$ cat src/rtl/pad_event_player.sv
// pad_event_player: plays a programmed train of presses on a single button line.
// A start/busy/done handshake latches the hold length, the gap length and the
// repeat count, then plays the train. All durations are counted in prescaled ticks.
// Optional build macro PAD_PLAYER_LOOP_EN adds a 'loop' input. When loop is high
// at the end of the last press, the same latched train is replayed.
module pad_event_player #(
    parameter int unsigned CNT_W    = 4,
    parameter int unsigned TICK_DIV = 1,
    parameter int unsigned DIV_W    = 8
) (
    input  logic             clk,
    input  logic             rst,
    input  logic             start,
    input  logic             abort,
`ifdef PAD_PLAYER_LOOP_EN
    input  logic             loop,
`endif
    input  logic [CNT_W-1:0] hold_len,
    input  logic [CNT_W-1:0] gap_len,
    input  logic [CNT_W-1:0] reps,
    output logic             button_out,
    output logic             busy,
    output logic             done
);

    typedef enum logic [1:0] {S_IDLE, S_HOLD, S_GAP, S_DONE} state_t;

    localparam logic [DIV_W-1:0] DIV_LAST = DIV_W'(TICK_DIV - 1);
    localparam logic [CNT_W-1:0] CNT_ONE  = CNT_W'(1);

    state_t           r_state;
    logic [DIV_W-1:0] r_presc;
    logic [CNT_W-1:0] r_ticks;
    logic [CNT_W-1:0] r_count;
    logic [CNT_W-1:0] r_hold;
    logic [CNT_W-1:0] r_gap;
    logic [CNT_W-1:0] r_reps;
    logic             r_button;
    logic             r_done;

    logic             w_tick;
    logic             w_hold_end;
    logic             w_gap_end;
    logic [CNT_W-1:0] w_count_inc;
    logic             w_last;
    logic             w_replay;

    // Tick and end-of-phase decode; r_hold and r_gap are never zero after latching.
    assign w_tick      = (r_presc == DIV_LAST);
    assign w_hold_end  = w_tick && (r_ticks == (r_hold - CNT_ONE));
    assign w_gap_end   = w_tick && (r_ticks == (r_gap - CNT_ONE));
    assign w_count_inc = r_count + CNT_ONE;
    assign w_last      = (w_count_inc == r_reps);

`ifdef PAD_PLAYER_LOOP_EN
    assign w_replay = loop;
`else
    assign w_replay = 1'b0;
`endif

    // Sequencer. Registers the state, the counters, the latched fields and the line outputs.
    always_ff @(posedge clk or negedge rst) begin
        if (!rst) begin
            r_state  <= S_IDLE;
            r_presc  <= '0;
            r_ticks  <= '0;
            r_count  <= '0;
            r_hold   <= '0;
            r_gap    <= '0;
            r_reps   <= '0;
            r_button <= 1'b0;
            r_done   <= 1'b0;
        end else if (abort && (r_state != S_IDLE)) begin
            r_state  <= S_IDLE;
            r_presc  <= '0;
            r_ticks  <= '0;
            r_count  <= '0;
            r_hold   <= '0;
            r_gap    <= '0;
            r_reps   <= '0;
            r_button <= 1'b0;
            r_done   <= 1'b0;
        end else begin
            r_done <= 1'b0;
            case (r_state)
                S_IDLE: begin
                    if (start && !abort) begin
                        r_hold  <= (hold_len == '0) ? CNT_ONE : hold_len;
                        r_gap   <= (gap_len == '0) ? CNT_ONE : gap_len;
                        r_reps  <= reps;
                        r_presc <= '0;
                        r_ticks <= '0;
                        r_count <= '0;
                        if (reps == '0) begin
                            r_state <= S_DONE;
                            r_done  <= 1'b1;
                        end else begin
                            r_state  <= S_HOLD;
                            r_button <= 1'b1;
                        end
                    end
                end
                S_HOLD: begin
                    if (w_hold_end) begin
                        r_presc  <= '0;
                        r_ticks  <= '0;
                        r_button <= 1'b0;
                        if (w_last && !w_replay) begin
                            r_state <= S_DONE;
                            r_done  <= 1'b1;
                            r_count <= w_count_inc;
                        end else if (w_last) begin
                            r_state <= S_GAP;
                            r_count <= '0;
                        end else begin
                            r_state <= S_GAP;
                            r_count <= w_count_inc;
                        end
                    end else if (w_tick) begin
                        r_presc <= '0;
                        r_ticks <= r_ticks + CNT_ONE;
                    end else begin
                        r_presc <= r_presc + DIV_W'(1);
                    end
                end
                S_GAP: begin
                    if (w_gap_end) begin
                        r_presc  <= '0;
                        r_ticks  <= '0;
                        r_state  <= S_HOLD;
                        r_button <= 1'b1;
                    end else if (w_tick) begin
                        r_presc <= '0;
                        r_ticks <= r_ticks + CNT_ONE;
                    end else begin
                        r_presc <= r_presc + DIV_W'(1);
                    end
                end
                S_DONE: begin
                    r_state  <= S_IDLE;
                    r_count  <= '0;
                    r_button <= 1'b0;
                end
                default: begin
                    r_state  <= S_IDLE;
                    r_button <= 1'b0;
                end
            endcase
        end
    end

    // busy follows the state directly, so it falls as soon as reset is asserted.
    assign busy       = (r_state != S_IDLE);
    assign button_out = r_button;
    assign done       = r_done;

endmodule

$ cat config.mk
export PLATFORM = ihp-sg13g2
export DESIGN_NAME = pad_event_player
export DESIGN_NICKNAME = d
export VERILOG_FILES = /design/src/rtl/pad_event_player.sv
export SDC_FILE = /design/constraint.sdc
export NUM_CORES = 1
export LEC_CHECK = 0
export ABC_AREA = 1
export BUFFER_PORTS_ARGS = -buffer_cell sg13g2_buf_2
export CORE_MARGIN = 20
export CORE_UTILIZATION = 30
export DETAILED_ROUTE_END_ITERATION = 10
export GPL_ROUTABILITY_DRIVEN = 1
export PLACE_DENSITY_LB_ADDON = 0.3
export SYNTH_ARGS = -nofsm -noshare
export SYNTH_HDL_FRONTEND = slang
export SYNTH_SLANG_ARGS = --single-unit
$ cat constraint.sdc
create_clock -name clk -period 1 [get_ports clk]
set_input_delay 0.05 -clock clk [delete_from_list [all_inputs] [get_ports clk]]
set_output_delay 0.05 -clock clk [all_outputs]
set_load 0.05 [all_outputs]
[After elaboration in Yosys (flattened, before gate mapping)]
Index checks and enable logic that the tools add are counted.
Storage, ports and cells
  flip-flop bits (word level): 32
Operators by class
  $add $sub $neg: 5
  equal/unequal tests: 10
  multiplexer cells: 45
  reductions and logical operators: 20
Operators by type and width (count)
  2-to-1 mux 4 bit: 18
  2-to-1 mux 8 bit: 5
  case mux 4 bit (3 select lines): 2
  case mux 8 bit (3 select lines): 1
  equality test 4 bit: 3
  logical NOT 4 bit: 3
  inequality test 3 bit (second input constant): 4
  2-to-1 mux 1 bit: 11
  2-to-1 mux 2 bit: 5
  adder 4 x 1 -> 4 bit (second input constant): 2
  adder 8 x 1 -> 8 bit (second input constant): 1
  logical NOT 8 bit: 1
  case mux 2 bit (4 select lines): 1
  nonzero test 4 bit: 2
  subtractor 4 x 1 -> 4 bit (second input constant): 2
  AND reduction 3 bit: 2
  nonzero test 2 bit: 3
  equality test 2 bit (second input constant): 2
  logical AND 1 bit: 4
  case mux 1 bit (4 select lines): 1
  AND reduction 2 bit: 2
  AND reduction 4 bit: 1
  equality test 2 x 1 -> 1 bit (second input constant): 1
  logical NOT 2 bit: 1
  other kinds (2): 2

[Longest topological paths before layout]
Gate-level depths: netlist (run 1).
  depth after elaboration: 6
  gate-level depth with buffers: 12

[Worst setup path after synthesis (run 1)]
OpenSTA, ideal clock, no wires.
  path kind: register to register
  start point: register r_state[0]
  end point: register r_presc[5]
  arrival time: 1.108 ns
  path buffers: 0
  setup time: 0.127 ns
  clock period less this slack: 1.235 ns
  cell stages (with the launch flop): 12
  path slack: -0.235 ns
  cell sequence: dfrbpq_1 -> nor2_2 -> inv_1 -> nor2_1 -> inv_1 -> nand2_2 -> inv_4 -> and3_1 -> nand2_1 -> inv_1 -> nand2_1 -> a22oi_1
On the way
  word-level cells in the longest chain between the ends: 4
Ends and longest elaborated chain
  start, declared: line 31  | state_t r_state;
  start signal, assigned: line 64  | r_state <= S_IDLE;
  start signal, assigned: line 74  | r_state <= S_IDLE;
  start signal, assigned: line 95  | r_state <= S_DONE;
  nonzero test 2 bit (*)
  net busy: line 22  | output logic busy,
  logical AND 1 bit (*): line 73  | end else if (abort && (r_state != S_IDLE)) begin
  inequality test 3 bit (no source line) / nonzero test 4 bit (equally long branches)
  AND reduction 2 bit (no source line)
  end signal, assigned: line 123  | r_presc <= r_presc + DIV_W'(1);
  end signal, assigned: line 136  | r_presc <= r_presc + DIV_W'(1);
  end, declared: line 32  | logic [DIV_W-1:0] r_presc;
The timed path passes the listed nets; every way through them passes the cells marked *.
A chain may end at the register's enable or synchronous reset.

[Worst setup path in the final report (run 1)]
  start point: register r_hold[1]
  end point: register r_count[0]
On the way
  word-level cells in the longest chain between the ends: 5
Ends and longest elaborated chain
  start, declared: line 35  | logic [CNT_W-1:0] r_hold;
  start signal, assigned: line 88  | r_hold <= (hold_len == '0) ? CNT_ONE : hold_len;
  subtractor 4 x 1 -> 4 bit: line 50  | assign w_hold_end = w_tick && (r_ticks == (r_hold - CNT_ONE));
  equality test 4 bit: line 50
  logical AND 1 bit: line 50
  inequality test 3 bit (no source line)
  AND reduction 3 bit (no source line)
  end signal, assigned: line 111  | r_count <= w_count_inc;
  end signal, assigned: line 117  | r_count <= w_count_inc;
  end, declared: line 34  | logic [CNT_W-1:0] r_count;
Every way passes these cells.

==> results of run 1 <==
area by class of cell:
type	count	area, um2
Fill cell	715	6230
Multi-Input combinational cell	171	1680
Sequential cell	32	1590
Timing Repair Buffer	98	822
Inverter	37	227
Clock buffer	16	181
per-stage QoR:
step	total power [mW]	utilization, %	setup WS (ns)
final	4.92	41.9	-0.104
after global routing	5.24	41.9	-0.208
after CTS	4.78	40.2	-0.129
after detailed placement	3.94	37.5	-0.114
after global placement	3.93	37.5	-0.102
after floorplan	3.33	-	-0.0815
logic make-up (layout without fill, tap and decap cells):
| kind of cell | after synthesis | after routing | synth area share [%] |
|---|---|---|---|
| AND/OR/NAND/NOR | 121 | 121 | 29.9 |
| buffers and inverters | 37 | 151 | 6.41 |
| AO/OA/AOI/OAI | 34 | 34 | 9.78 |
| flip-flops | 32 | 32 | 46.9 |
| XOR/XNOR | 16 | 16 | 6.95 |
worst register-to-register path, stage delays in order (launching register included):
cell      delay, ns
dfrbpq_1       0.23
xor2_1         0.13
nand2_1        0.07
a21oi_2        0.06
nand3_1        0.11
a21oi_2        0.14
inv_2          0.05
nor2_2         0.09
nand2b_1       0.07
nand2_1        0.03
how the worst min path moves through the flow:
stage | from | to
floorplan | rst | button_out
global placement | gap_len[1] | r_gap[1]
detailed placement | gap_len[1] | r_gap[1]
CTS | reps[3] | r_reps[3]
global route | hold_len[2] | r_hold[2]
finish | hold_len[3] | r_hold[3]
placed cells by master (no fill, tap or decap), types with 8 or more instances in the layout:
cell type  count
o21ai_1       20
nand2_2       16
nand3_1       11
nand2_1       44
a21oi_2        9
xnor2_1       11
dfrbpq_2      13
inv_1         27
buf_2         24
dfrbpq_1      19
nor2_1        12
nor2_2        16
inv_2          8
buf_4         11
buf_1         74
report_power, final:
part	internal (mW)	switching (mW)	total [mW]
Clock	0.407	0.330	0.738
Combinational	0.805	1.06	1.87
Sequential	2.18	0.142	2.32
timing repair:
action,CTS,global route
hold buffers,2,2
endpoints found under the setup margin,15,24
setup buffers,5,9
gates resized for setup,12,30
pin swaps,6,15
hold endpoints to repair,2,2
gates cloned,0,0
flip-flops by register name, indices dropped and copies added (netlist names):
| name | flops |
|---|---|
| r_presc | 8 |
| r_count | 4 |
| r_gap | 4 |
| r_hold | 4 |
| r_reps | 4 |
| r_ticks | 4 |
| r_state | 2 |
| button_out | 1 |
| done | 1 |
per-layer routing:
| layer | vias to the layer above | routed length (um) | share of wire (%) | GRT usage, % |
|---|---|---|---|---|
| Metal3 | 28 | 2730 | 42 | 7.19 |
| Metal5 | - | 0 | 0 | 0 |
| Metal1 | 1013 | - | - | - |
| Metal4 | 0 | 126 | 1.9 | 0 |
| Metal2 | 779 | 3720 | 57 | 11.0 |
==> results.yml, run 1 <==
floorplanning:
  dieArea_um2: 21200
  initial_core_util_pct: 31.1
  tapCellCount: 0
  ios: 19
  die_w_um: 146
  die_h_um: 146
  rows: 27
  core_area_um2: 10700
route:
  vias_per_cell: 5.14
  ant_nets: 0
  wire_per_inst_um: 18.6
  drt_wl_total_um: 6580
  drc: 0
  first_iter_violations: 86
  vias: 1820
  dr.pass1.iters: 4
critical_path:
  startpoint: "r_hold[1]"
  endpoint_kind: "flop"
  crit_cells: 9
  crit_path_max_fanout: 5
  cp.arrival_ns: 1.21
  path_buf_inv: 1
  start_kind: "flop"
  r2r_slack_ns: -0.10
  worstSetupEndpoint: "r_count[0]"
  slowest_delay_ns: 0.23
  crit_type: "flop to flop"
  cp.required_ns: 1.11
  r2r_cells: 9
  critPathTopFamily: "simple AND/OR/NAND/NOR gates"
  rr_startpoint: "r_hold[1]"
  slowest_stage: "dfrbpq_1"
  r2r_end: "r_count[0]"
  crit_chain: "xor2_1 > nand2_1 > a21oi_2 > nand3_1 > a21oi_2 > inv_2 > nor2_2 > nand2b_1 > nand2_1"
synthesis:
  synthCells: 240
  avgSynthCellArea_um2: 13.9
  synth_top_area_share_pct: 46.9
  synth.distinct_cells: 24
  synthFlopType: "dfrbpq_1"
  synthesis.area_um2: 3340
  yosys_warnings: 1
  syn-num-nets: 256
  yosysTopAreaCell: "dfrbpq_1"
  synth.most_common_cell: "nand2_1"
  synth_top_cells_by_count: "56 x nand2_1, 32 x dfrbpq_1, 32 x inv_1, 20 x nor2_1, 20 x o21ai_1"
  ys_ff_latch: 32
  ys_seq_area_share_pct: 46.9
  ys_top_cells_by_area: "dfrbpq_1 47%, nand2_1 12%, o21ai_1 5.4%, inv_1 5.2%, xnor2_1 4.8%"
final_layout:
  stdcell_count: 354
  area_growth_pct: 34.7
  design_area_um2: 4500
  n_antenna_cell: 0
  nNetsFinal: 365
  drive_above_1_share_pct: 29.1
pwr:
  vdd_drop_max_uv: 11100
  power.density_nw_per_um2: 1090
  total_leakage_power_nw: 404
timing:
  drv_fanout: 0
  worst_slack_ns: -0.104
  fin_skew_ns: 0.00742
  fmax_mhz: 906
  worstMarginPinSlew_ns: 0.241
  tns_ns: -0.848
  hold_ws_ns: 0.0155
  relSlewSlack_pct: 90.4
  slew_violations: 0
  period_needed_ns: 1.10
  setup_viol: 12
  hold_violations: 0
  grt_setup_unrepaired: "true"
  min_period_over_period_pct: 110
placed_design:
  io_buffers: 18
  dp_cells: 322
  hpwl_um: 4990
  gp_congestion: 0.504
  placed_area_um2: 4030
global_routing:
  antenna_found_initial: 0
  grt_max_degree: 9
  grt_usage_pct: 4.44
  grt_pass1_wl_um: 10400
  overflow: 0
  grt_pass1_vias: 1803
clocking:
  clk_path_buf_depth: 2
  clkSinkCount: 32
  cts_tree: "built"
  clk_pin_slew_ns: 0.04
  cts_buffers: 9
  insertion_delay_ns: 0.22
  cts-root-buf: "buf_4"
  cts.htree.levels: 3
run_status:
  outcome: "finished, violations left"
  violations: "negative setup slack"
flow_run:
  drv_cap: 0
worst_hold_path:
  holdPathStages: 3
  hp-class: "input pin to flop"
No activity file was read; power rests on OpenSTA's default activity.
==> run 2: changes to the inputs <==
CORE_UTILIZATION = 53   (was 30)
SETUP_SLACK_MARGIN = 0.15   (was default)
==> run 2 against run 1 <==
Largest cell class unchanged. Critical path depth is 2 higher. Register-to-register slack got worse by 0.08 ns. Non-clock buffer count increased by 19. Combinational power increased by 22%. Die area down 33%. The flow still finishes with violations (negative setup slack).
==> results.yml, run 2 (synthesized netlist as in run 1, its figures left out) <==
global_routing:
  grt_usage_pct: 7.39
  overflow: 0
  grt_pass1_vias: 1988
  antenna_found_initial: 0
  grt_pass1_wl_um: 11500
  grt_max_degree: 9
timing:
  slew_violations: 0
  drv_fanout: 0
  fin_skew_ns: 0.0130
  relSlewSlack_pct: 90.9
  grt_setup_unrepaired: "true"
  worst_slack_ns: -0.187
  fmax_mhz: 842
  min_period_over_period_pct: 119
  hold_violations: 0
  tns_ns: -2.30
  period_needed_ns: 1.19
  setup_viol: 19
  worstMarginPinSlew_ns: 0.229
critical_path:
  cp.arrival_ns: 1.29
  crit_type: "flop to flop"
  cp.required_ns: 1.10
  r2r_end: "r_ticks[3]"
  crit_path_max_fanout: 4
  rr_startpoint: "r_hold[0]"
  start_kind: "flop"
  r2r_slack_ns: -0.19
  endpoint_kind: "flop"
  r2r_cells: 11
final_layout:
  fin_util_pct: 80.5
  stdcell_count: 372
  multiInputGateArea_um2: 1730
  largest_register: "r_presc"
  area_growth_pct: 44.2
  final_cell_mix: "76 x buf_1, 35 x nand2_1, 34 x buf_2"
  n_antenna_cell: 0
  regArea_um2: 1590
  drive_above_1_share_pct: 35.2
  nNetsFinal: 384
  mostFrequentLayoutCell: "buf_1"
  num-fill-cells: 217
  largest_reg_flops: 8
worst_hold_path:
  min_from: "reps[2]"
  hold-path-endpoint: "r_reps[2]"
  holdPathStages: 3
  hp-class: "input pin to flop"
pwr:
  finalPower_mw: 5.35
  power.density_nw_per_um2: 1110
  p_clk_share_pct: 13.9
  internal_power_mw: 3.62
  swShare_pct: 32.4
  total_leakage_power_nw: 117
  vdd_drop_max_uv: 10800
  comb_power_share_pct: 42.7
  p_seq_share_pct: 43.5
  p_switching_mw: 1.73
floorplanning:
  initial_core_util_pct: 55.8
  core_area_um2: 5990
  dieArea_um2: 14300
  rows: 20
  die_w_um: 119
  die_h_um: 119
  tapCellCount: 0
  ios: 19
clocking:
  cts-root-buf: "buf_4"
  cts_buffers: 9
  insertion_delay_ns: 0.23
  clk_pin_slew_ns: 0.05
  cts.htree.levels: 3
  clk_path_buf_depth: 2
  cts_tree: "built"
  clkSinkCount: 32
route:
  ant_nets: 0
  vias: 1995
  wire_per_inst_um: 20.0
  first_iter_violations: 88
  dr.pass1.iters: 4
  vias_per_cell: 5.36
  drt_wl_total_um: 7430
  drc: 0
run_status:
  violations: "negative setup slack"
  outcome: "finished, violations left"
placed_design:
  dp_cells: 322
  io_buffers: 18
  pre_cts_slack_ns: -0.143
  gp_congestion: 0.515
  hpwl_um: 4970
flow_run:
  drv_cap: 0
[run 2: cell count changes in the layout (fill, tap and decap cells not counted), moves of 3 or more]
cell / previous run / this run
nand2_2: 16 / 25
buf_2: 24 / 34
nor3_2: 2 / 5
buf_8: 1 / 8
inv_1: 27 / 24
dfrbpq_2: 13 / 10
dfrbpq_1: 19 / 22
nand2_1: 44 / 35
nor3_1: 5 / 2
[run 2: worst max-delay path, stage by stage, from the launching register on]
cell      delay [ns]
dfrbpq_1        0.21
inv_1           0.06
nor2_1          0.09
nand2_1         0.09
a21oi_2         0.08
nand3_1         0.13
buf_1           0.10
buf_2           0.09
nand2_2         0.03
nand2_2         0.04
nand2_2         0.07
a21oi_1         0.08
[run 2: stage by stage]
step	cell area, um2	hold WS (ns)
4_1_cts	4610	0.00450
3_5_place_dp	4070	0.229
5_1_grt	4820	-0.00545
2_1_floorplan	3400	0.147
6_report	4820	0.00936
3_3_place_gp	4070	0.226
[run 2: cell type report]
cell class | instances | share of cell area [%]
Inverter | 37 | 4.97
Timing Repair Buffer | 117 | 22.6
Sequential cell | 32 | 32.9
Multi-Input combinational cell | 171 | 35.9
Clock buffer | 15 | 3.62
[run 2: power by group through the flow]
stage                     registers [mW]  logic, mW  clock network [mW]
after floorplan                     2.34       1.02                   0
after global placement              2.31       1.64                   0
after detailed placement            2.32       1.67                   0
after CTS                           2.31       1.96               0.737
after global routing                2.34       2.49               0.803
final                               2.33       2.28               0.742
[run 2: how the worst max path moves through the flow]
stage | startpoint | to | slack [ns] | cells past startpoint
6_report | r_hold[0] | r_ticks[3] | -0.19 | 11
5_1_grt | r_hold[0] | r_ticks[3] | -0.29 | 11
4_1_cts | r_presc[0] | r_count[1] | -0.14 | 11
3_5_place_dp | r_presc[1] | r_count[2] | -0.14 | 11
3_3_place_gp | r_gap[0] | button_out | -0.09 | 9
2_1_floorplan | r_presc[1] | r_count[2] | -0.08 | 11
[run 2: what timing repair did]
action	CTS	global route
pin swaps	13	14
endpoints found under the setup margin	32	33
endpoints found under the hold margin	4	1
gates resized for setup	34	29
cloned	0	0
setup buffers	20	10
hold buffers	4	1
[run 2: per-layer routing]
| layer | up-vias | wire (um) | global-route usage [%] |
|---|---|---|---|
| Metal1 | 1054 | - | - |
| Metal5 | - | 0 | 0 |
| Metal3 | 46 | 3010 | 10.9 |
| Metal4 | 0 | 210 | 0 |
| Metal2 | 895 | 4210 | 19.8 |
==> run 3: changes to the inputs <==
REMOVE_ABC_BUFFERS = 1   (was default)
==> run 3 against run 2 <==
The flow still finishes with violations (negative setup slack). Final cell count is 0.27% higher. Clock skew is 0.0056 ns lower. Sequential power hardly changed. Worst hold slack better by 0.0049 ns. Clock power is 15% lower. Via count is 8.5% higher. Sequential cell count stayed put. Routed wire length is 14% higher. Combinational power is 8.8% higher. First-iteration DRC count is 100% higher. Highest routed layer unchanged.
==> results.yml, run 3 (synthesized netlist as in run 1, its figures left out) <==
run_status:
  outcome: "finished, violations left"
  violations: "negative setup slack"
timing:
  slew_violations: 0
  hold_violations: 0
  setup_viol: 27
  fmax_mhz: 790
  period_needed_ns: 1.27
  worstMarginPinSlew_ns: 0.234
  hold_ws_ns: 0.0143
  worst_slack_ns: -0.266
  relSlewSlack_pct: 90.7
  drv_fanout: 0
  fin_skew_ns: 0.00743
  grt_setup_unrepaired: "true"
  min_period_over_period_pct: 127
route:
  drc: 0
  first_iter_violations: 176
  wl_metal3_um: 3020
  wire_per_inst_um: 22.6
  vias: 2164
  wirelength_metal2_um: 4510
  top_layer_used: "Metal4"
  metal4_length_um: 909
  dr.pass1.iters: 4
  vias_per_cell: 5.80
  drt_wl_total_um: 8440
  ant_nets: 0
clocking:
  cts.htree.levels: 3
  cts-root-buf: "buf_4"
  clk_pin_slew_ns: 0.04
  clkSinkCount: 32
  clk_path_buf_depth: 2
  cts_buffers: 9
  insertion_delay_ns: 0.23
  cts_tree: "built"
critical_path:
  cp.arrival_ns: 1.37
  start_kind: "flop"
  cp.required_ns: 1.11
  crit_type: "flop to flop"
  r2r_cells: 10
  crit_path_max_fanout: 5
  endpoint_kind: "flop"
  r2r_slack_ns: -0.27
pwr:
  vdd_drop_max_uv: 20800
  power.density_nw_per_um2: 1120
  total_leakage_power_nw: 116
flow_run:
  drv_cap: 0
final_layout:
  area_growth_pct: 45.3
  fin_util_pct: 81.1
  num-fill-cells: 212
  final_cell_mix: "82 x buf_1, 36 x nand2_1, 27 x buf_2"
  nNetsFinal: 391
  mostFrequentLayoutCell: "buf_1"
  largest_register: "r_presc"
  largest_reg_flops: 8
  drive_above_1_share_pct: 32.2
  multiInputGateArea_um2: 1730
  regArea_um2: 1580
  design_area_um2: 4850
  n_antenna_cell: 0
floorplanning:
  ios: 19
  die_h_um: 119
  initial_core_util_pct: 55.8
  tapCellCount: 0
  die_w_um: 119
  core_area_um2: 5990
  dieArea_um2: 14300
  rows: 20
global_routing:
  grt_usage_pct: 8.06
  overflow: 0
  grt_max_degree: 9
  antenna_found_initial: 0
  grt_pass1_vias: 2035
  grt_pass1_wl_um: 12500
placed_design:
  hpwl_um: 4840
  placed_area_um2: 4010
  gp_congestion: 0.503
  io_buffers: 18
worst_hold_path:
  holdPathStages: 3
  hp-class: "input pin to flop"
## run 3: changes by cell type in the layout (fill, tap and decap cells not counted), sizes merged
cell / before / now
dlygate4sd3: 5 / 7
buf: 127 / 126
## run 3: layout make-up
type                    instances  area share (%)
repair buffers                124            24.3
inverters                      37            4.71
multi-input cells             171            35.7
flip-flops and latches         32            32.6
clock buffers                   9            2.69
## run 3: path summary, 6_finish.rpt
path,endpoint,from
max in group asynchronous,r_presc[7],rst
worst min register to register,r_reps[3],r_reps[3]
worst max register to register,button_out,r_hold[0]
worst min-delay path,r_gap[3],gap_len[3]
worst max-delay path,button_out,r_hold[0]
min in group asynchronous,r_reps[1],rst
## run 3: metal layers
metal | vias to the layer above | global-route usage (%)
Metal1 | 1050 | -
Metal2 | 968 | 23.1
Metal3 | 146 | 10.3
Metal4 | 0 | 0.576
Metal5 | - | 0
## run 3: worst max-delay path, cell delays in order, from the launching register on
cell and delay, ns:
dfrbpq_1 0.22, inv_1 0.07, nor2_1 0.10, nand2_1 0.09, a21oi_2 0.09, nand3_1 0.15
a21oi_2 0.17, buf_1 0.11, nand3_1 0.07, nand2_1 0.05, nand2_1 0.05
## run 3: power by group
part | switching [mW] | internal [mW]
clock network | 0.301 | 0.328
registers | 0.158 | 2.17
logic | 1.33 | 1.15
## run 3: metrics by stage
stage	instances	power [mW]	setup TNS (ns)	setup WS [ns]
2_1_floorplan	240	3.30	-1.78	-0.235
3_3_place_gp	325	3.85	-0.950	-0.102
3_5_place_dp	325	3.90	-1.64	-0.155
4_1_cts	365	5.05	-1.06	-0.134
5_1_grt	373	5.71	-5.10	-0.360
6_report	373	5.44	-3.10	-0.266
## run 3: timing repair
item	in CTS	in global routing
hold buffers	6	1
resized for setup	55	21
setup buffers	25	7
setup endpoints to repair	32	33
pin swaps	18	21
hold endpoints to repair	6	1
